[src/rtl/clock_cmd_parser.sv]
// ASCII command front-end for the digital clock: parses "code field field ..." lines into set/alarm/mode updates.
// Optional macro CMD_RANGE_CHECK_EN enables calendar/time range and leap-year checks.
module clock_cmd_parser #(
    parameter int YEAR_BASE  = 2000,
    parameter int MAX_DIGITS = 4
) (
    input  logic        clk,
    input  logic        reset,
    input  logic [7:0]  rx_data,
    input  logic        rx_valid,
    output logic        rx_ready,
    output logic [1:0]  mode,
    output logic [4:0]  set_hour,
    output logic [5:0]  set_min,
    output logic [5:0]  set_sec,
    output logic [4:0]  set_day,
    output logic [3:0]  set_month,
    output logic [11:0] set_year,
    output logic        set_load,
    output logic [10:0] alarm_min,
    output logic        alarm_load,
    output logic        cmd_err
);
    localparam int DW = $clog2(MAX_DIGITS + 2);

    typedef enum logic [2:0] {S_IDLE, S_CODE, S_GAP, S_FIELD, S_ERR, S_CHECK} state_t;

    state_t         r_state;
    logic [2:0]     r_code;
    logic [2:0]     r_count;
    logic [DW-1:0]  r_digits;
    logic [13:0]    r_acc;
    logic [13:0]    r_field [0:5];
    logic           r_err;

    logic           w_xfer, w_digit, w_space, w_term, w_code_digit;
    logic [13:0]    w_acc_next, w_year_raw;
    logic [11:0]    w_year;
    logic           w_range_en, w_range_ok, w_year_ok;
    logic           w_set_ok, w_alarm_ok, w_mode_ok;

    function automatic logic is_leap(input logic [11:0] y);
        return ((y % 12'd4 == 12'd0) && (y % 12'd100 != 12'd0)) || (y % 12'd400 == 12'd0);
    endfunction

    function automatic logic [4:0] days_in_month(input logic [3:0] m, input logic [11:0] y);
        case (m)
            4'd2:                       return is_leap(y) ? 5'd29 : 5'd28;
            4'd4, 4'd6, 4'd9, 4'd11:    return 5'd30;
            default:                    return 5'd31;
        endcase
    endfunction

    assign w_xfer       = rx_valid && rx_ready;
    assign w_digit      = (rx_data >= 8'h30) && (rx_data <= 8'h39);
    assign w_code_digit = (rx_data >= 8'h31) && (rx_data <= 8'h34);
    assign w_space      = (rx_data == 8'h20);
    assign w_term       = (rx_data == 8'h0A) || (rx_data == 8'h0D);
    assign w_acc_next   = 14'(r_acc * 14'd10) + {10'd0, rx_data[3:0]};

`ifdef CMD_RANGE_CHECK_EN
    assign w_range_en = 1'b1;
`else
    assign w_range_en = 1'b0;
`endif

    // Command acceptance rules, evaluated from the stored fields while in CHECK
    always_comb begin
        w_year_raw = r_field[5];
        if (r_field[5] < 14'd100) begin
            w_year_raw = r_field[5] + 14'(YEAR_BASE);
        end else begin
            w_year_raw = r_field[5];
        end
        w_year_ok  = (w_year_raw < 14'd4096);
        w_year     = w_year_raw[11:0];
        w_range_ok = (r_field[0] < 14'd24) && (r_field[1] < 14'd60) && (r_field[2] < 14'd60) &&
                     (r_field[4] >= 14'd1) && (r_field[4] <= 14'd12) && (r_field[3] >= 14'd1) &&
                     (r_field[3] <= {9'd0, days_in_month(r_field[4][3:0], w_year)});
        w_set_ok   = !r_err && (r_code == 3'd3) && (r_count == 3'd6) && w_year_ok &&
                     (!w_range_en || w_range_ok);
        w_alarm_ok = !r_err && (r_code == 3'd4) && (r_count == 3'd1) &&
                     (!w_range_en || (r_field[0] < 14'd1440));
        w_mode_ok  = !r_err && ((r_code == 3'd1) || (r_code == 3'd2)) && (r_count == 3'd0);
    end

    // Byte-level parser FSM with registered outputs and pulses
    always_ff @(posedge clk or posedge reset) begin
        if (reset) begin
            r_state    <= S_IDLE;
            r_code     <= 3'd0;
            r_count    <= 3'd0;
            r_digits   <= '0;
            r_acc      <= 14'd0;
            r_err      <= 1'b0;
            for (int i = 0; i < 6; i++) r_field[i] <= 14'd0;
            rx_ready   <= 1'b1;
            mode       <= 2'd1;
            set_hour   <= 5'd0;
            set_min    <= 6'd0;
            set_sec    <= 6'd0;
            set_day    <= 5'd1;
            set_month  <= 4'd1;
            set_year   <= 12'd2020;
            alarm_min  <= 11'd0;
            set_load   <= 1'b0;
            alarm_load <= 1'b0;
            cmd_err    <= 1'b0;
        end else begin
            set_load   <= 1'b0;
            alarm_load <= 1'b0;
            cmd_err    <= 1'b0;
            case (r_state)
                S_IDLE: if (w_xfer) begin
                    if (w_space || w_term) begin
                        r_state <= S_IDLE;
                    end else if (w_code_digit) begin
                        r_code  <= rx_data[2:0];
                        r_count <= 3'd0;
                        r_state <= S_CODE;
                    end else begin
                        r_err   <= 1'b1;
                        r_state <= S_ERR;
                    end
                end
                S_CODE: if (w_xfer) begin
                    if (w_space) begin
                        r_state <= S_GAP;
                    end else if (w_term) begin
                        rx_ready <= 1'b0;
                        r_state  <= S_CHECK;
                    end else begin
                        r_err   <= 1'b1;
                        r_state <= S_ERR;
                    end
                end
                S_GAP: if (w_xfer) begin
                    if (w_digit) begin
                        r_acc    <= {10'd0, rx_data[3:0]};
                        r_digits <= DW'(1);
                        if (r_count != 3'd7) r_count <= r_count + 3'd1;
                        r_state  <= S_FIELD;
                    end else if (w_term) begin
                        rx_ready <= 1'b0;
                        r_state  <= S_CHECK;
                    end else if (!w_space) begin
                        r_err   <= 1'b1;
                        r_state <= S_ERR;
                    end
                end
                S_FIELD: if (w_xfer) begin
                    if (w_digit && (r_digits != DW'(MAX_DIGITS))) begin
                        r_acc    <= w_acc_next;
                        r_digits <= r_digits + DW'(1);
                    end else if (w_space || w_term) begin
                        // Only the first six fields are kept; a seventh just fails the count check
                        if (r_count <= 3'd6) r_field[r_count - 3'd1] <= r_acc;
                        rx_ready <= !w_term;
                        r_state  <= w_term ? S_CHECK : S_GAP;
                    end else begin
                        r_err   <= 1'b1;
                        r_state <= S_ERR;
                    end
                end
                S_ERR: if (w_xfer && w_term) begin
                    rx_ready <= 1'b0;
                    r_state  <= S_CHECK;
                end
                S_CHECK: begin
                    rx_ready <= 1'b1;
                    r_err    <= 1'b0;
                    r_state  <= S_IDLE;
                    if (w_mode_ok) begin
                        mode <= r_code[1:0];
                    end else if (w_set_ok) begin
                        set_hour  <= r_field[0][4:0];
                        set_min   <= r_field[1][5:0];
                        set_sec   <= r_field[2][5:0];
                        set_day   <= r_field[3][4:0];
                        set_month <= r_field[4][3:0];
                        set_year  <= w_year;
                        set_load  <= 1'b1;
                    end else if (w_alarm_ok) begin
                        alarm_min  <= r_field[0][10:0];
                        alarm_load <= 1'b1;
                    end else begin
                        cmd_err <= 1'b1;
                    end
                end
                default: begin
                    rx_ready <= 1'b1;
                    r_state  <= S_IDLE;
                end
            endcase
        end
    end
endmodule

[config.mk]
export PLATFORM = asap7
export DESIGN_NAME = clock_cmd_parser
export DESIGN_NICKNAME = d
export VERILOG_FILES = /design/src/rtl/clock_cmd_parser.sv
export SDC_FILE = /design/constraint.sdc
export NUM_CORES = 1
export LEC_CHECK = 0
export BUFFER_PORTS_ARGS = -buffer_cell BUFx2_ASAP7_75t_R
export CORE_MARGIN = 1.5
export CORE_UTILIZATION = 50
export CORNER = BC
export DETAILED_ROUTE_END_ITERATION = 8
export PLACE_DENSITY_LB_ADDON = 0.15
export SETUP_SLACK_MARGIN = 30.0
export SYNTH_ARGS = -nofsm -noshare
export SYNTH_HDL_FRONTEND = slang
export SYNTH_SLANG_ARGS = --single-unit
[constraint.sdc]
# times in ps, capacitances in fF
create_clock -name clk -period 595 [get_ports clk]
set_input_delay 29.75 -clock clk [delete_from_list [all_inputs] [get_ports clk]]
set_output_delay 29.75 -clock clk [all_outputs]
set_load 0.5 [all_outputs]
[asap7_excerpts/config.mk]
# Excerpt of asap7/config.mk
# The design's config.mk overrides what is set with ?=.
export DONT_USE_CELLS          = *x1p*_ASAP7* *xp*_ASAP7*
export DONT_USE_CELLS          += SDF* ICG*
export IO_PLACER_H             ?= M4
export IO_PLACER_V             ?= M5
export PLACE_DENSITY ?= 0.60
export MIN_ROUTING_LAYER       ?= M2
export MIN_CLK_ROUTING_LAYER   ?= M4
export MAX_ROUTING_LAYER       ?= M7
[asap7_excerpts/tech.lef]
# Excerpt of asap7/lef/asap7_tech_1x_201209.lef
LAYER M2
  TYPE ROUTING ;
  DIRECTION HORIZONTAL ;
  WIDTH 0.018 ;
  PITCH 0.045 0.036 ;
END M2
LAYER M3
  TYPE ROUTING ;
  DIRECTION VERTICAL ;
  PITCH 0.036 ;
  WIDTH 0.018 ;
END M3
LAYER M4
  TYPE ROUTING ;
  DIRECTION HORIZONTAL ;
  PITCH 0.048 ;
  WIDTH 0.024 ;
END M4
LAYER M5
  TYPE ROUTING ;
  DIRECTION VERTICAL ;
  PITCH 0.048 ;
  WIDTH 0.024 ;
END M5
LAYER M6
  TYPE ROUTING ;
  DIRECTION HORIZONTAL ;
  PITCH 0.064 ;
  WIDTH 0.032 ;
END M6
LAYER M7
  TYPE ROUTING ;
  DIRECTION VERTICAL ;
  PITCH 0.064 ;
  WIDTH 0.032 ;
  TYPE ROUTING ;
  DIRECTION VERTICAL ;
END M7
# Excerpt of asap7/lef/asap7sc7p5t_28_R_1x_220121a.lef
SITE asap7sc7p5t
  CLASS CORE ;
  SIZE 0.054 BY 0.270 ;
END asap7sc7p5t
[asap7_excerpts/setRC.tcl]
# Excerpt of asap7/setRC.tcl
# kohm/um and fF/um, for estimates until the routed wires are extracted.
set_layer_rc -layer M2 -resistance 4.62311E-02 -capacitance 1.84542E-01
set_layer_rc -layer M3 -resistance 3.63251E-02 -capacitance 1.53955E-01
set_layer_rc -layer M4 -resistance 2.03083E-02 -capacitance 1.89434E-01
set_layer_rc -layer M5 -resistance 1.93005E-02 -capacitance 1.71593E-01
set_layer_rc -layer M6 -resistance 1.18619E-02 -capacitance 1.76146E-01
set_layer_rc -layer M7 -resistance 1.25311E-02 -capacitance 1.47030E-01
set_wire_rc -signal -resistance 3.23151E-02 -capacitance 1.73323E-01
set_wire_rc -clock -resistance 5.13971E-02 -capacitance 1.44549E-01
[asap7_excerpts/cells.lib]
/* Parts of the Liberty data used for synthesis and timing (excerpt, values as in the source). It
   holds, for a selection of cell families, the type with the most total area after synthesis of run
   1. It also covers part of the worst setup path after layout of run 1. Delay tables are given for
   some arcs of that path. Of an arc's conditions, only those that set its delay on the path are
   kept. Units and nominal conditions, the same in each file, are given once. Everything else is
   left out. */
/* asap7/lib/NLDM/asap7sc7p5t_INVBUF_RVT_FF_nldm_220122.lib.gz */
library (asap7sc7p5t_INVBUF_RVT_FF_nldm_211120) {
  delay_model : table_lookup;
  capacitive_load_unit (1,ff);
  leakage_power_unit : "1pW";
  time_unit : "1ps";
  voltage_unit : "1V";
  nom_temperature : 0;
  nom_voltage : 0.77;
  operating_conditions (PVT_0P77V_0C) {
    process : 1;
    temperature : 0;
    voltage : 0.77;
  }
  cell (INVx1_ASAP7_75t_R) {
    area : 0.04374;
    leakage_power () {
      value : 32.6162;
    }
    pin (Y) {
      direction : output;
      function : "!A";
    }
    pin (A) {
      direction : input;
      capacitance : 0.683716;
      rise_capacitance : 0.683678;
      fall_capacitance : 0.683716;
    }
  }
}
/* asap7/lib/NLDM/asap7sc7p5t_OA_RVT_FF_nldm_211120.lib.gz */
library (asap7sc7p5t_OA_RVT_FF_nldm_211120) {
  cell (OA21x2_ASAP7_75t_R) {
    area : 0.10206;
    leakage_power () {
      value : 118.393;
    }
    pin (Y) {
      direction : output;
      function : "(A1 * B) + (A2 * B)";
    }
    pin (A1) {
      direction : input;
      capacitance : 0.618357;
      rise_capacitance : 0.61012;
      fall_capacitance : 0.618357;
    }
    pin (A2) {
      direction : input;
      capacitance : 0.64849;
      rise_capacitance : 0.64849;
      fall_capacitance : 0.648421;
    }
    pin (B) {
      direction : input;
      capacitance : 0.636321;
      rise_capacitance : 0.636321;
      fall_capacitance : 0.629252;
    }
  }
}
/* asap7/lib/NLDM/asap7sc7p5t_SIMPLE_RVT_FF_nldm_211120.lib.gz */
library (asap7sc7p5t_SIMPLE_RVT_FF_nldm_250407) {
  lu_table_template (delay_template_7x7) {
    variable_1 : input_net_transition;
    variable_2 : total_output_net_capacitance;
  }
  cell (AND4x1_ASAP7_75t_R) {
    area : 0.10206;
    pin (Y) {
      direction : output;
      function : "(A * B * C * D)";
      timing () {
        related_pin : "B";
        timing_sense : positive_unate;
        timing_type : combinational;
        cell_rise (delay_template_7x7) {
          index_1 ("5, 10, 20, 40, 80, 160, 320");
          index_2 ("0.72, 1.44, 2.88, 5.76, 11.52, 23.04, 46.08");
          values ( \
            "20.3351, 23.2283, 28.0631, 36.4554, 51.9949, 82.307, 142.704", \
            "21.2481, 24.134, 28.9659, 37.358, 52.9047, 83.2212, 143.623", \
            "23.2168, 26.0965, 30.9288, 39.3194, 54.8652, 85.2012, 145.603", \
            "26.3191, 29.2817, 34.2178, 42.7747, 58.3775, 88.7442, 149.107", \
            "30.9595, 33.9873, 38.9708, 47.5331, 63.3393, 93.8658, 154.26", \
            "37.8233, 40.9792, 46.0885, 54.7429, 70.5113, 101.122, 161.884", \
            "48.0208, 51.5069, 56.9477, 65.8693, 81.8156, 112.438, 173.087" \
          );
        }
      }
    }
    pin (A) {
      direction : input;
      capacitance : 0.65759;
      rise_capacitance : 0.656388;
      fall_capacitance : 0.65759;
    }
    pin (B) {
      direction : input;
      capacitance : 0.613859;
      rise_capacitance : 0.613859;
      fall_capacitance : 0.603316;
    }
    pin (C) {
      direction : input;
      capacitance : 0.612111;
      rise_capacitance : 0.612111;
      fall_capacitance : 0.600632;
    }
    pin (D) {
      direction : input;
      capacitance : 0.630056;
      rise_capacitance : 0.630056;
      fall_capacitance : 0.617848;
    }
  }
  cell (FAx1_ASAP7_75t_R) {
    area : 0.20412;
    pin (CON) {
      direction : output;
      function : "(!A * !B) + (!A * !CI) + (!B * !CI)";
      timing () {
        related_pin : "B";
        timing_sense : negative_unate;
        timing_type : combinational;
        when : "(A * !CI)";
        cell_fall (delay_template_7x7) {
          index_1 ("5, 10, 20, 40, 80, 160, 320");
          index_2 ("0.72, 1.44, 2.88, 5.76, 11.52, 23.04, 46.08");
          values ( \
            "12.1861, 15.2073, 21.0889, 32.6636, 55.6638, 101.554, 193.231", \
            "13.5649, 16.6264, 22.5406, 34.1489, 57.1813, 103.072, 194.743", \
            "16.4631, 19.5495, 25.5166, 37.1757, 60.2426, 106.16, 197.9", \
            "20.6092, 24.6017, 31.4497, 43.2832, 66.3856, 112.353, 204.113", \
            "25.8589, 31.0732, 40.0173, 54.7213, 78.7286, 124.796, 216.546", \
            "32.4544, 39.1303, 50.9079, 70.1177, 100.903, 149.663, 241.499", \
            "40.5591, 49.2932, 64.423, 89.4642, 129.897, 192.978, 291.575" \
          );
        }
      }
    }
    pin (SN) {
      direction : output;
      function : "(A * B * !CI) + (A * !B * CI) + (!A * B * CI) + (!A * !B * !CI)";
    }
    pin (A) {
      direction : input;
      capacitance : 2.04328;
      rise_capacitance : 2.04328;
      fall_capacitance : 2.0414;
    }
    pin (B) {
      direction : input;
      capacitance : 2.24198;
      rise_capacitance : 2.23871;
      fall_capacitance : 2.24198;
    }
    pin (CI) {
      direction : input;
      capacitance : 1.65129;
      rise_capacitance : 1.64904;
      fall_capacitance : 1.65129;
    }
  }
  cell (NAND2x1_ASAP7_75t_R) {
    area : 0.08748;
    cell_leakage_power : 73.0228;
    leakage_power () {
      value : 73.0228;
    }
    pin (Y) {
      direction : output;
      function : "(!A) + (!B)";
    }
    pin (A) {
      direction : input;
      capacitance : 1.07898;
      rise_capacitance : 1.07898;
      fall_capacitance : 1.04531;
    }
    pin (B) {
      direction : input;
      capacitance : 1.08055;
      rise_capacitance : 1.07894;
      fall_capacitance : 1.08055;
    }
  }
}
/* asap7/lib/NLDM/asap7sc7p5t_SEQ_RVT_FF_nldm_220123.lib */
library (asap7sc7p5t_SEQ_RVT_FF_nldm_220123) {
  cell (DFFASRHQNx1_ASAP7_75t_R) {
    area : 0.37908;
    leakage_power () {
      value : 190.671;
    }
    pin (QN) {
      direction : output;
      function : "IQN";
    }
    pin (CLK) {
      direction : input;
      capacitance : 0.503152;
      rise_capacitance : 0.503152;
      fall_capacitance : 0.502958;
    }
    pin (D) {
      direction : input;
      capacitance : 0.623429;
      rise_capacitance : 0.623429;
      fall_capacitance : 0.620511;
    }
    pin (RESETN) {
      direction : input;
      capacitance : 0.802909;
      rise_capacitance : 0.802909;
      fall_capacitance : 0.800303;
    }
    pin (SETN) {
      direction : input;
      capacitance : 1.16446;
      rise_capacitance : 1.16211;
      fall_capacitance : 1.16446;
    }
    ff (IQN,IQNN) {
      clear : "!SETN";
      clocked_on : "CLK";
      next_state : "!D";
      preset : "!RESETN";
    }
  }
}
# Word level (Yosys, flattened, before mapping)
# Cells that the tools add are included.
dict set report word_totals {
  register_bits 166
  output_inout_bits 55
  word_cells 186
}
dict set report op_classes {
  add_sub_neg 5
  multipliers 1
  order_cmp 9
  n_eq_ne 36
  mux 72
  bitwise_logic 6
  n_reduce_logical 33
}
# op count
set ops {}
lappend ops {{$bwmux 84} 1}
lappend ops {{$mux 14} 6}
lappend ops {{$mux 3} 24}
lappend ops {{$demux 14 s3} 1}
lappend ops {{$ne 2x2->1 const B} 19}
lappend ops {{$mux 1} 34}
lappend ops {{$pmux 14 s2} 1}
lappend ops {{$eq 8x4->1 const B} 2}
lappend ops {{$ge 8x6->1 const B} 2}
lappend ops {{$le 8x6->1 const B} 2}
lappend ops {{$pmux 3 s5} 1}
lappend ops {{$add 14x11->14 const B} 1}
lappend ops {{$add 14x4->14} 1}
lappend ops {{$lt 14x13->1 const B} 1}
lappend ops {{$lt 14x7->1 const B} 1}
lappend ops {{$mul 14x3->13 const B} 1}
lappend ops {{$reduce_and 14->1} 1}
lappend ops {{$reduce_and 7->1} 2}
lappend ops {{$logic_and 1x1->1} 13}
lappend ops {{$eq 3x2->1 const B} 4}
lappend ops {{$eq 3x3->1 const B} 4}
lappend ops {{$pmux 3 s2} 2}
lappend ops {{$pmux 1 s5} 2}
lappend ops {{$reduce_and 5->1} 2}
lappend ops {{other kinds (20)} 34}

# Depth between registers and ports, before layout
# Gate-level depths: netlist of run 1.
dict set report depth {
  word_depth 7
  ltp_mapped 12
}

# Worst setup path after synthesis of run 1
# No wires, ideal clock.
dict set report synth_timing {
  path_kind {reg2reg}
  start {reg r_acc[3]}
  end {reg r_acc[12]}
  t_arrival_ps 308.5
  required_time_ps 580.1
  path_slack_ps 271.6
  stages_incl_launch_ff 12
  path_buffers 1
  cell_sequence {DFFASRHQNx1 -> BUFx3 -> XOR2x2 -> NAND2x1 -> FAx1 -> AO32x1 -> AO32x1 -> XNOR2x2 -> AND3x1 -> AND5x1 -> AND4x1 -> AO221x1}
}
dict set report synth_between {
  elab_chain_len 5
}
# item line
set synth_rtl {}
lappend synth_rtl {{start, declared} 32} ;# logic [13:0] r_acc;
lappend synth_rtl {{start signal, assigned} 139} ;# r_acc <= {10'd0, rx_data[3:0]};
lappend synth_rtl {{start signal, assigned} 153} ;# r_acc <= w_acc_next;
lappend synth_rtl {{$mul 14x3->13} 59} ;# assign w_acc_next = 14'(r_acc * 14'd10) + {10'd0, rx_data[3:0]};
lappend synth_rtl {{$add 14x4->14} 59}
lappend synth_rtl {{$mux 14} 152} ;# if (w_digit && (r_digits != DW'(MAX_DIGITS))) begin
lappend synth_rtl {{$mux 14} 151} ;# S_FIELD: if (w_xfer) begin
lappend synth_rtl {{$pmux 14 s2} 113} ;# case (r_state)
# Every way passes these cells. The select of a mux whose other input is x is not followed.
# A chain may end at the register's enable or synchronous reset.

# Worst setup path after layout of run 1
# Ends and elaborated chain as after synthesis.

# Use of the excerpt's cells after synthesis of run 1
# cell count total_area_um2
set synth_cells_by_type {}
lappend synth_cells_by_type {DFFASRHQNx1 128 48.522}
lappend synth_cells_by_type {OA21x2 96 9.798}
lappend synth_cells_by_type {NAND2x1 108 9.448}
lappend synth_cells_by_type {INVx1 96 4.199}
lappend synth_cells_by_type {AND4x1 12 1.225}
lappend synth_cells_by_type {FAx1 3 0.612}
lappend synth_cells_by_type {{types not in the excerpt (36)} 310 32.995}
lappend synth_cells_by_type {total 753 106.798}

# Slew, load and delay along the final worst setup path of run 1
# Loads are pin plus wire capacitance. Wire resistance can move a delay away from a plain table lookup.
dict set report layout_path_start {
  path_kind {reg2reg}
  launch_clk_at_ps 61.6
}
# cell pins edges input_wire_delay_ps in_slew_ps load_cap_fF cell_delay_ps t_out_ps
set layout_path_arcs {}
lappend layout_path_arcs {DFFASRHQNx1 {CLK -> QN} {rise -> rise} 0.0 11.9 11.73 74.5 136.1}
lappend layout_path_arcs {XOR2x2 {B -> Y} {rise -> fall} 1.0 80.0 3.97 36.4 173.6}
lappend layout_path_arcs {NAND2x1 {A -> Y} {fall -> rise} 0.2 16.6 2.28 15.9 189.7}
lappend layout_path_arcs {FAx1 {B -> CON} {rise -> fall} 0.1 22.1 3.24 27.5 217.3}
lappend layout_path_arcs {AO32x1 {A2 -> Y} {fall -> fall} 0.3 40.1 0.62 27.3 244.9}
lappend layout_path_arcs {AO32x1 {A3 -> Y} {fall -> fall} 0.0 9.1 3.60 30.9 275.9}
lappend layout_path_arcs {XNOR2x2 {A -> Y} {fall -> rise} 0.4 23.1 1.79 24.9 301.2}
lappend layout_path_arcs {AND3x1 {C -> Y} {rise -> rise} 0.1 10.2 2.46 23.5 324.8}
lappend layout_path_arcs {AND5x1 {C -> Y} {rise -> rise} 0.2 19.5 4.13 39.7 364.7}
lappend layout_path_arcs {AND4x1 {B -> Y} {rise -> rise} 0.3 32.3 0.58 24.5 389.5}
lappend layout_path_arcs {AO221x1 {C -> Y} {rise -> rise} 0.0 9.7 0.69 14.9 404.5}
dict set report layout_path_end {
  t_arrival_ps 404.5
  required_time_ps 641.8
  path_slack_ps 237.3
}

==> metrics.cfg, run 1 <==
[sta]
slew_headroom=0.3111
finalHoldViolations=0
rsz0062_at_grt=no
period_needed_ps=357.7
slew_viol_final=0
worstMarginPinSlew_ps=220.4
post-route-period-util=0.6013
timing.setup.tns_ps=0
setup_viol=0
fin_skew_ps=4.644
timing.fmax_mhz=2795

[floorplanning]
rows=53
initial_core_util=0.5119
die_h_um=17.61
die_area_um2=310.3
die-width_um=17.61
core_area_um2=208.6
ios=66

[cts]
cts_sinks=128
cts_resized=0
clk_pin_slew_ps=12
clkLatencyLatePin_ps=63
postCtsSetupBuffers=0
cts_tree=done
cts_buffers=17
cts-root-buf=BUFx4
htree_num_levels=4
clockBufferDepth=2

[detailed_routing]
wl_per_cell_um=1.868
vias=7092
final_antenna_net_count=0
drt_iter0_markers=172
vias_per_cell=6.787
m3_length_um=964
m4_length_um=137
first_pass_iters=3
drt_wl_total_um=1952
wl_m2_um=816
drc=0

[setup_path]
critical_path_arrival_ps=405
cp-end-kind=flop
crit_buf_inv=0
critPathTopFamily=simple AND/OR/NAND/NOR gates
critPathKind=reg -> reg
crit_path_frequent_cell=AO32x1
required_ps=642
worstPathMaxFanout=11
crit_path_start_kind=flop
cpPeakStageDelay_ps=75
path_cells=XOR2x2, NAND2x1, FAx1, AO32x1, AO32x1, XNOR2x2, AND3x1, AND5x1, AND4x1, AO221x1
crit_slowest_cell=DFFASRHQNx1

[final_layout]
finalNonFillerCells=1045
antenna_cells=0
fin_util=0.5859
drive_gt1_frac=0.3142
n_fill_cell=1138
fin_nets=941
syn_to_final_growth_pct=14.46

[pwr]
p_leak_uw=0.07282
power_density_nw_per_um2=4694
ir_drop_v=0.002132

[synth]
syn_avg_cell_area_um2=0.1418
synth_comb_area_leader=simple AND/OR/NAND/NOR gates
yosysTopAreaCell=DFFASRHQNx1
ys_types=42
synthFlopType=DFFASRHQNx1
synth_top_area_share=0.4543
synthAdderAreaFrac=0.01188
synthTopCellsByArea=DFFASRHQNx1 (45%), OA21x2 (9.2%), NAND2x1 (8.8%)
async_flop_share=1.000
syn_area_um2=106.8
synth_compound_area_frac=0.2030
yosys_register_bits=128
synthXorXnorAreaFrac=0.04983
ys_warn_count=1
syn_inst=753
synthSimpleGateAreaFrac=0.2087
ys_seq_area_frac=0.4543

[placed_design]
gp_congestion=0.5639
port_buffers=65
placed_cells=1010
dp_hpwl_um=1425

[min_path]
hp-class=in -> async

[flow_run]
timing.max_cap.violations=0

[global_routing]
grt_usage=0.07723
grt_pass1_vias=6204
grt_overflow=0
grt_pass1_wl_um=3113
grt_max_degree=84

[status]
status=finished, final reports clean

==> worst paths after layout <==
check / cells past startpoint / slack, ps / startpoint / to
worst min register to register: 1 / 39 / set_year[6] / set_year[6]
worst min-delay path: 2 / 2 / reset / alarm_min[3]
min in group clk: 3 / 4 / rx_data[1] / r_code[1]
max in group asynchronous: 3 / 460 / reset / set_year[10]
worst max register to register: 10 / 237 / r_acc[3] / r_acc[12]
worst max-delay path: 10 / 237 / r_acc[3] / r_acc[12]
==> Yosys cell counts, types with 3 or more instances <==
cell / n
DFFASRHQNx1: 128
NAND2x1: 108
INVx1: 96
OA21x2: 96
BUFx2: 34
AO21x1: 33
AND3x1: 32
AND2x2: 30
AOI21x1: 23
XNOR2x2: 22
NOR2x1: 18
OR3x1: 16
OR2x2: 14
AND4x1: 12
OAI21x1: 10
XOR2x2: 9
AO32x1: 8
OA211x2: 7
AND5x1: 5
AO221x1: 5
MAJx2: 5
AOI211x1: 4
BUFx3: 4
OAI22x1: 4
AO22x1: 3
BUFx4f: 3
FAx1: 3
OR4x1: 3
==> layer usage <==
layer,global-route usage,vias to the layer above,part of all wire
M1,-,2698,-
M2,0.1891,4009,0.42
M3,0.1521,338,0.49
M4,0.02102,47,0.070
M5,0.01576,0,0.017
M6,0,0,0
M7,0,-,0
==> cells in the final DEF, fill, tap and decap left out, types with 2 or more instances in the layout <==
cell | netlist | final
AND5x1 | 5 | 5
OR2x2 | 14 | 14
NAND2x1 | 108 | 108
BUFx10 | 0 | 16
AND2x4 | 2 | 2
AO21x1 | 33 | 33
NOR2x1 | 18 | 18
OA211x2 | 7 | 7
BUFx2 | 34 | 71
AND4x1 | 12 | 12
DFFASRHQNx1 | 128 | 128
INVx3 | 0 | 5
OR5x1 | 2 | 2
OR3x1 | 16 | 16
TIEHIx1 | 1 | 128
AND2x2 | 30 | 30
OAI21x1 | 10 | 10
XOR2x2 | 9 | 9
AOI21x1 | 23 | 23
MAJx2 | 5 | 5
AO221x1 | 5 | 5
OA21x2 | 96 | 96
AO22x1 | 3 | 3
NAND3x1 | 2 | 2
OAI22x1 | 4 | 4
INVx1 | 96 | 94
OR4x1 | 3 | 3
AND3x1 | 32 | 32
AO32x1 | 8 | 8
INVx5 | 0 | 5
AOI211x1 | 4 | 4
FAx1 | 3 | 3
XNOR2x2 | 22 | 22
==> power breakdown <==
part           internal, µW  switching [µW]
sequential              222               0
clock                   186             145
combinational          3.54            17.7
==> flip-flops by register name, indices dropped and copies added, names as in the netlist, 2 cells and up <==
signal     cells
r_field       46
r_acc         14
set_year      12
alarm_min     11
set_min        6
set_sec        6
set_day        5
set_hour       5
set_month      4
r_code         3
r_count        3
r_digits       3
r_state        3
mode           2
==> cells by family (layout without fill, tap and decap cells) <==
logic type / count (synthesis) / in the layout
flops: 128 / 128
fa+ha+maj: 8 / 8
simple gates: 246 / 246
buf+inv: 139 / 198
other cells: 1 / 128
compound gates: 198 / 198
xor+xnor: 33 / 33
==> worst register-to-register path, delay by kind of cell, from the launching register on <==
| kind | cells | stage delay (ps) |
|---|---|---|
| xor+xnor | 2 | 63 |
| compound gates | 3 | 74 |
| simple gates | 4 | 104 |
| flops | 1 | 74 |
| fa+ha+maj | 1 | 28 |
==> metrics by stage <==
| step | setup WS, ps | hold slack (ps) | total power, µW | cell area (µm²) |
|---|---|---|---|---|
| final | 237.3 | 1.591 | 573.8 | 122.2 |
| after global routing | 230.0 | 1.056 | 588.9 | 122.2 |
| after CTS | 239.0 | 1.467 | 576.6 | 122.2 |
| after detailed placement | 242.2 | 39.11 | 247.3 | 117.0 |
| after global placement | 246.4 | 38.95 | 247.2 | 117.0 |
| after floorplan | 220.6 | 34.63 | 245.9 | 112.4 |
==> what timing repair did <==
action                                  4_1_cts  5_1_grt
endpoints found under the hold margin         4        0
endpoints found under the setup margin        0        0
hold buffers                                  4        0
==> area by class of cell <==
| type | count | area, µm² | share of cell area |
|---|---|---|---|
| flip-flops and latches | 128 | 48.52 | 0.3969 |
| tie cells | 128 | 5.599 | 0.04580 |
| multi-input cells | 485 | 50.56 | 0.4136 |
| repair buffers | 71 | 5.263 | 0.04306 |
| inverters | 96 | 4.243 | 0.03471 |
| well taps | 106 | 3.091 | 0.02529 |
| clock inverters | 11 | 1.210 | 0.009900 |
| clock buffers | 20 | 3.747 | 0.03065 |
Power figures use the tool's default switching activity.
==> run 2: changes to the inputs <==
Clock period 595 ps to 315 ps, I/O delays scaled along.
==> run 2 against run 1 <==
Register-to-register slack got worse by 210 ps. First-iteration DRC count decreased by 13%. Core utilization increased by 2.3 points. Cell count increased by 4.3%. Wire length increased by 6.5%. Critical endpoint unchanged. Combinational power increased by 100%. Largest cell class unchanged.
==> metrics.cfg, run 2 (synthesis results as in run 1) <==
[status]
status=finished, final reports clean  ; unchanged

[setup_path]
critPathKind=reg -> reg  ; unchanged
critical_path_arrival_ps=339  ; was 405 ps
cp-end-kind=flop  ; unchanged
required_ps=361  ; was 642 ps
worstPathMaxFanout=5  ; was 11
r2r_cells=10  ; unchanged
worstReg2RegStart=r_acc[2]  ; was r_acc[3]
r2r_end=r_acc[12]  ; unchanged
crit_path_start_kind=flop  ; unchanged
r2r_slack_ps=22  ; was 237 ps

[detailed_routing]
wl_m2_um=821  ; was 816 µm
wl_per_cell_um=1.906  ; was 1.868 µm
m3_length_um=1059  ; was 964 µm
vias=7405  ; was 7092
final_antenna_net_count=0  ; unchanged
vias_per_cell=6.794  ; was 6.787
drt_wl_total_um=2078  ; was 1952 µm
first_pass_iters=4  ; was 3
drc=0  ; unchanged
m4_length_um=158  ; was 137 µm
drt_iter0_markers=149  ; was 172

[placed_design]
gp_congestion=0.5518  ; was 0.5639
pre_cts_slack_ps=17.33  ; was 242.2 ps
port_buffers=65  ; unchanged
dp_hpwl_um=1562  ; was 1425 µm

[sta]
layout_setup_ws_ps=22.47  ; was 237.3 ps
timing.fmax_mhz=3418  ; was 2795 MHz
worstMarginPinSlew_ps=141.7  ; was 220.4 ps
setup_viol=0  ; unchanged
finalHoldViolations=0  ; unchanged
rsz0062_at_grt=yes  ; was no
slew_viol_final=0  ; unchanged
post-route-period-util=0.9287  ; was 0.6013
fin_skew_ps=4.215  ; was 4.644 ps
timing.setup.tns_ps=0  ; unchanged
slew_headroom=0.5572  ; was 0.3111
period_needed_ps=292.5  ; was 357.7 ps
holdWs_ps=1.975  ; was 1.591 ps

[global_routing]
grt_overflow=0  ; unchanged
grt_pass1_vias=6865  ; was 6204
grt_pass1_wl_um=3352  ; was 3113 µm
grt_usage=0.08305  ; was 0.07723
grt_max_degree=50  ; was 84

[flow_run]
timing.max_cap.violations=0  ; unchanged

[pwr]
clkPwrFrac=0.596  ; was 0.576
combPwrFrac=0.038  ; was 0.037
p_seq_frac=0.366  ; was 0.386
swShare=0.2667  ; was 0.2829
finalPower_uw=1143  ; was 573.8 µW
power_density_nw_per_um2=8990  ; was 4694 nW/µm²
power.net_switching_uw=304.7  ; was 162.3 µW
ir_drop_v=0.003682  ; was 0.002132 V
p_int_uw=837.8  ; was 411.4 µW
p_leak_uw=0.07846  ; was 0.07282 µW

[cts]
clkLatencyLatePin_ps=62  ; was 63 ps
cts_sinks=128  ; unchanged
htree_num_levels=4  ; unchanged
clk_pin_slew_ps=12  ; about the same
cts-root-buf=BUFx4  ; unchanged
cts_resized=0  ; unchanged
clockBufferDepth=2  ; unchanged
cts_tree=done  ; unchanged
cts_buffers=17  ; unchanged

[floorplanning]
core_area_um2=208.6  ; unchanged
rows=53  ; unchanged
die_h_um=17.61  ; unchanged
ios=66  ; unchanged
initial_core_util=0.5119  ; unchanged
die-width_um=17.61  ; unchanged
die_area_um2=310.3  ; unchanged

[min_path]
hp-start=rx_data[1]
holdPathEnd=r_acc[1]
hold_path_depth=5
hp-class=in -> reg  ; was in -> async

[final_layout]
fin_util=0.6092  ; was 0.5859
reg.largest.list=r_field x46, r_acc x14, set_year x12  ; unchanged
largest_reg_flops=46  ; unchanged
top_register=r_field  ; unchanged
mostFrequentLayoutCells=DFFASRHQNx1 (128), TIEHIx1 (128), NAND2x1 (108)  ; unchanged
antenna_cells=0  ; unchanged
drive_gt1_frac=0.3476  ; was 0.3142
fin_nets=986  ; was 941
syn_to_final_growth_pct=19.00  ; was 14.46%

[run 2: changes by cell type in the layout (fill, tap and decap cells not counted)]
cell          delta
AND5x1           -1
BUFx2            +4
INVx5            -2
BUFx8            +2
AND5x2           +1
BUFx3           +39
AND3x1           -1
BUFx12           +2
INVx3            -1
AND3x4           +1
CKINVDCx5p33     +1
[run 2: metal layers]
metal | GRT usage | up-vias | part of all wire
M1 | - | 2787 | -
M2 | 0.1931 | 4159 | 0.40
M3 | 0.1749 | 397 | 0.51
M4 | 0.02013 | 62 | 0.076
M5 | 0.01576 | 0 | 0.018
M6 | 0 | 0 | 0
M7 | 0 | - | 0
[run 2: worst max-delay path by stage]
stage | from | to | slack (ps)
detailed placement | r_acc[3] | r_acc[12] | 17
floorplan | r_acc[3] | r_acc[12] | 13
finish | r_acc[2] | r_acc[12] | 22
global route | r_acc[2] | r_acc[12] | 18
global placement | r_acc[3] | r_acc[12] | 22
CTS | r_acc[2] | r_acc[12] | 28
[run 2: area by class of cell]
cell class,count,area [µm²]
Fill cell,1100,81.55
Timing Repair Buffer,116,9.113
Sequential cell,128,48.52
Clock inverter,9,1.254
Inverter,96,4.243
Tap cell,106,3.091
Multi-Input combinational cell,485,50.86
Tie cell,128,5.599
Clock buffer,22,4.418
[run 2: power groups by stage]
stage | combinational [µW] | clock (µW) | sequential [µW]
finish | 43.6 | 681 | 418
global route | 46.8 | 705 | 418
CTS | 41.9 | 686 | 418
detailed placement | 39.7 | 0 | 428
global placement | 39.3 | 0 | 428
floorplan | 32.3 | 0 | 430
[run 2: critical path, stage by stage, from the launching register on]
cell	delay [ps]
DFFASRHQNx1	52
NOR2x1	17
NAND2x1	17
FAx1	24
AO32x1	29
AO32x1	26
XNOR2x2	25
AND3x4	20
AND5x2	28
AND4x1	23
AO221x1	15
[run 2: stage by stage]
stage / cell area (µm²) / cells
after floorplan: 112.7 / 880
after global placement: 119.4 / 1034
after detailed placement: 119.4 / 1034
after CTS: 126.6 / 1084
after global routing: 127.1 / 1090
final: 127.1 / 1090
[run 2: what timing repair did]
| action | in CTS | in global routing |
|---|---|---|
| endpoints found under the setup margin | 4 | 8 |
| setup buffers | 10 | 5 |
| endpoints found under the hold margin | 42 | 4 |
| hold buffers | 9 | 1 |
| pin swaps | 8 | 8 |
==> run 3: changes to the inputs <==
Settings changed: ABC_AREA set to 1, CTS_CLUSTER_DIAMETER set to 25.
==> run 3 against run 2 <==
Synthesized cell count up 4.1%. Wire length down 8.1%. Critical path type unchanged. Register-to-register slack better by 15 ps. Core utilization down 0.33 points. Fmax up 5.5%. Power up 68%. Cell area down 1.3%. Synthesized area down 1.5%.
==> metrics.cfg, run 3 <==
[status]
status=finished, final reports clean  ; unchanged

[placed_design]
pre_cts_slack_ps=23.30  ; was 17.33 ps
port_buffers=65  ; unchanged
post_dp_cell_area_um2=117.2  ; was 119.4 µm²
gp_congestion=0.5426  ; was 0.5518
dp_hpwl_um=1387  ; was 1562 µm

[synth]
ys_seq_area_frac=0.4615  ; was 0.4543
synthTopCellsByArea=DFFASRHQNx1 (46%), AO21x1 (9.8%), NOR2x1 (8.1%)  ; was DFFASRHQNx1 (45%), OA21x2 (9.2%), NAND2x1 (8.8%)
syn_avg_cell_area_um2=0.1341  ; was 0.1418 µm²
synth_top_area_share=0.4615  ; was 0.4543
synth_common_cells=INVx1 (151), DFFASRHQNx1 (128), AO21x1 (118)  ; was DFFASRHQNx1 (128), NAND2x1 (108), INVx1 (96), OA21x2 (96), BUFx2 (34)
syn_area_um2=105.2  ; was 106.8 µm²
yosysTopAreaCell=DFFASRHQNx1  ; unchanged
ys_warn_count=1  ; unchanged
synth.most_common_cell=INVx1  ; was DFFASRHQNx1
ys_types=35  ; was 42
synthFlopType=DFFASRHQNx1  ; unchanged
yosys_register_bits=128  ; unchanged
async_flop_share=1.000  ; unchanged
syn_inst=784  ; was 753

[global_routing]
grt_pass1_vias=6345  ; was 6865
grt_max_degree=57  ; was 50
grt_overflow=0  ; unchanged
grt_pass1_wl_um=3117  ; was 3352 µm
grt_usage=0.07796  ; was 0.08305

[cts]
cts_sinks=128  ; unchanged
clk_pin_slew_ps=11  ; was 12 ps
clockBufferDepth=2  ; unchanged
cts-root-buf=BUFx4  ; unchanged
htree_num_levels=4  ; unchanged
cts_tree=done  ; unchanged
clkLatencyLatePin_ps=62  ; about the same
cts_buffers=17  ; unchanged

[sta]
layout_setup_ws_ps=37.65  ; was 22.47 ps
worstMarginPinSlew_ps=154.3  ; was 141.7 ps
setup_viol=0  ; unchanged
slew_viol_final=0  ; unchanged
post-route-period-util=0.8805  ; was 0.9287
timing.setup.tns_ps=0  ; unchanged
timing.fmax_mhz=3606  ; was 3418 MHz
fin_skew_ps=4.477  ; was 4.215 ps
slew_headroom=0.5179  ; was 0.5572
rsz0062_at_grt=yes  ; unchanged
finalHoldViolations=0  ; unchanged
period_needed_ps=277.3  ; was 292.5 ps

[final_layout]
drive_gt1_frac=0.2326  ; was 0.3476
seq_area_um2=48.52  ; unchanged
antenna_cells=0  ; unchanged
mostFrequentLayoutCells=INVx1 (149), DFFASRHQNx1 (128), TIEHIx1 (128)  ; was DFFASRHQNx1 (128), TIEHIx1 (128), NAND2x1 (108)
top_register=r_field  ; unchanged
final_common_cell=INVx1
reg.largest.list=r_field x46, r_acc x14, set_year x12  ; unchanged
syn_to_final_growth_pct=19.32  ; was 19.00%
multi_input_area_um2=46.64  ; was 50.86 µm²
largest_reg_flops=46  ; unchanged
fin_util=0.6058  ; was 0.6092
n_fill_cell=1174  ; was 1100
fin_nets=1020  ; was 986
design_area_um2=125.5  ; was 127.1 µm²

[detailed_routing]
vias_per_cell=6.214  ; was 6.794
wl_per_cell_um=1.698  ; was 1.906 µm
wl_m2_um=825  ; was 821 µm
drc=0  ; unchanged
drt_wl_total_um=1910  ; was 2078 µm
m3_length_um=919  ; was 1059 µm
m4_length_um=130  ; was 158 µm
final_antenna_net_count=0  ; unchanged
vias=6991  ; was 7405
first_pass_iters=4  ; unchanged
drt_iter0_markers=150  ; was 149

[floorplanning]
core_area_um2=207.1  ; was 208.6 µm²
die_h_um=17.50  ; was 17.61 µm
die_area_um2=306.3  ; was 310.3 µm²
initial_core_util=0.5077  ; was 0.5119
ios=66  ; unchanged
rows=53  ; unchanged
die-width_um=17.50  ; was 17.61 µm

[setup_path]
worstReg2RegStart=r_acc[1]  ; was r_acc[2]
crit_buf_inv=2  ; was 0
cpPeakStageDelay_ps=52  ; about the same
critical_path_arrival_ps=334  ; was 339 ps
critPathTopFamily=simple AND/OR/NAND/NOR gates  ; unchanged
critPathKind=reg -> reg  ; unchanged
cp-startpoint=r_acc[1]  ; was r_acc[2]
worstPathMaxFanout=4  ; was 5
crit_slowest_cell=DFFASRHQNx1  ; unchanged
required_ps=372  ; was 361 ps
cp-end-kind=flop  ; unchanged
crit_path_start_kind=flop  ; unchanged
path_cells=XOR2x2, NAND2x2, FAx1, BUFx3, NAND3x2, NOR2x2, NAND2x2, NOR2x2, NAND2x2, BUFx6f, NOR2x2, OR2x2, AO21x1  ; was NOR2x1, NAND2x1, FAx1, AO32x1, AO32x1, XNOR2x2, AND3x4, AND5x2, AND4x1, AO221x1
r2r_slack_ps=38  ; was 22 ps

[pwr]
ir_drop_v=0.005385  ; was 0.003682 V
power_density_nw_per_um2=15290  ; was 8990 nW/µm²
clkPwrFrac=0.351  ; was 0.596
p_int_uw=1162  ; was 837.8 µW
combPwrFrac=0.390  ; was 0.038
swShare=0.3942  ; was 0.2667
p_seq_frac=0.259  ; was 0.366
power.net_switching_uw=756.3  ; was 304.7 µW
p_leak_uw=0.06611  ; was 0.07846 µW

[min_path]
hp-start=rx_data[3]  ; was rx_data[1]
hp-class=in -> reg  ; unchanged

[flow_run]
timing.max_cap.violations=0  ; unchanged

==> run 3: cell count changes in the layout (fill, tap and decap cells not counted), moves of 14 or more <==
cell / change
AO21x1: +85
NOR2x1: +79
OA21x2: -75
NAND2x1: -56
INVx1: +55
XNOR2x2: -18
AND2x2: -16
AND3x1: +15
OR3x1: -15
XOR2x2: +14
==> run 3: cell type report <==
cell class / instances / share of cell area
flip-flops and latches: 128 / 0.3868
tie cells: 128 / 0.04463
repair buffers: 110 / 0.06949
multi-input cells: 463 / 0.3718
well taps: 106 / 0.02464
inverters: 158 / 0.05625
clock inverters: 12 / 0.01453
clock buffers: 20 / 0.03196
==> run 3: cells by family (layout without fill, tap and decap cells) <==
logic type,Yosys count,in the layout,synth area share
xor gates and xnor gates,30,30,0.04617
and+or+nand+nor,241,241,0.2155
other,1,128,0.0004160
AOI/OAI and AO/OA,189,189,0.1761
adders and majority gates,3,3,0.005824
DFF,128,128,0.4615
buffers and inverters,192,300,0.09456
==> run 3: power by group through the flow <==
| stage | registers (µW) | logic [µW] | clock network, µW |
|---|---|---|---|
| after detailed placement | 514 | 692 | 0 |
| after CTS | 500 | 720 | 678 |
| after global placement | 512 | 691 | 0 |
| final | 496 | 749 | 673 |
| after floorplan | 485 | 653 | 0 |
| after global routing | 499 | 781 | 700 |
==> run 3: worst min-delay path, cell delays in order <==
cell and delay (ps):
BUFx2 10, BUFx2 17, AO21x1 17, AO21x1 13
==> run 3: metrics by stage <==
step / hold slack [ps] / cells / total power [µW]
6_report: 2.227 / 1125 / 1919
5_1_grt: 0.3895 / 1125 / 1980
4_1_cts: 0.6428 / 1114 / 1898
3_5_place_dp: 38.66 / 1064 / 1206
3_3_place_gp: 38.31 / 1064 / 1203
2_1_floorplan: 18.67 / 911 / 1138
==> run 3: path summary, 6_finish.rpt <==
check	cells past startpoint	endpoint
min	4	r_acc[3]
min reg2reg	1	set_sec[3]
min in group asynchronous	4	set_day[1]
max reg2reg	13	r_acc[11]
max	13	r_acc[11]
max in group asynchronous	5	set_year[3]
==> run 3: layer usage <==
layer / track usage / share of wire
M2: 0.1949 / 0.43
M3: 0.1498 / 0.48
M4: 0.02033 / 0.068
M5: 0.01793 / 0.018
M6: 0 / 0
M7: 0 / 0
==> run 3: what timing repair did <==
action / CTS / global route
resized for setup: 0 / 1
setup buffers: 5 / 11
setup endpoints to repair: 2 / 3
hold buffers: 13 / 0
pin swaps: 1 / 12
hold endpoints to repair: 52 / 0
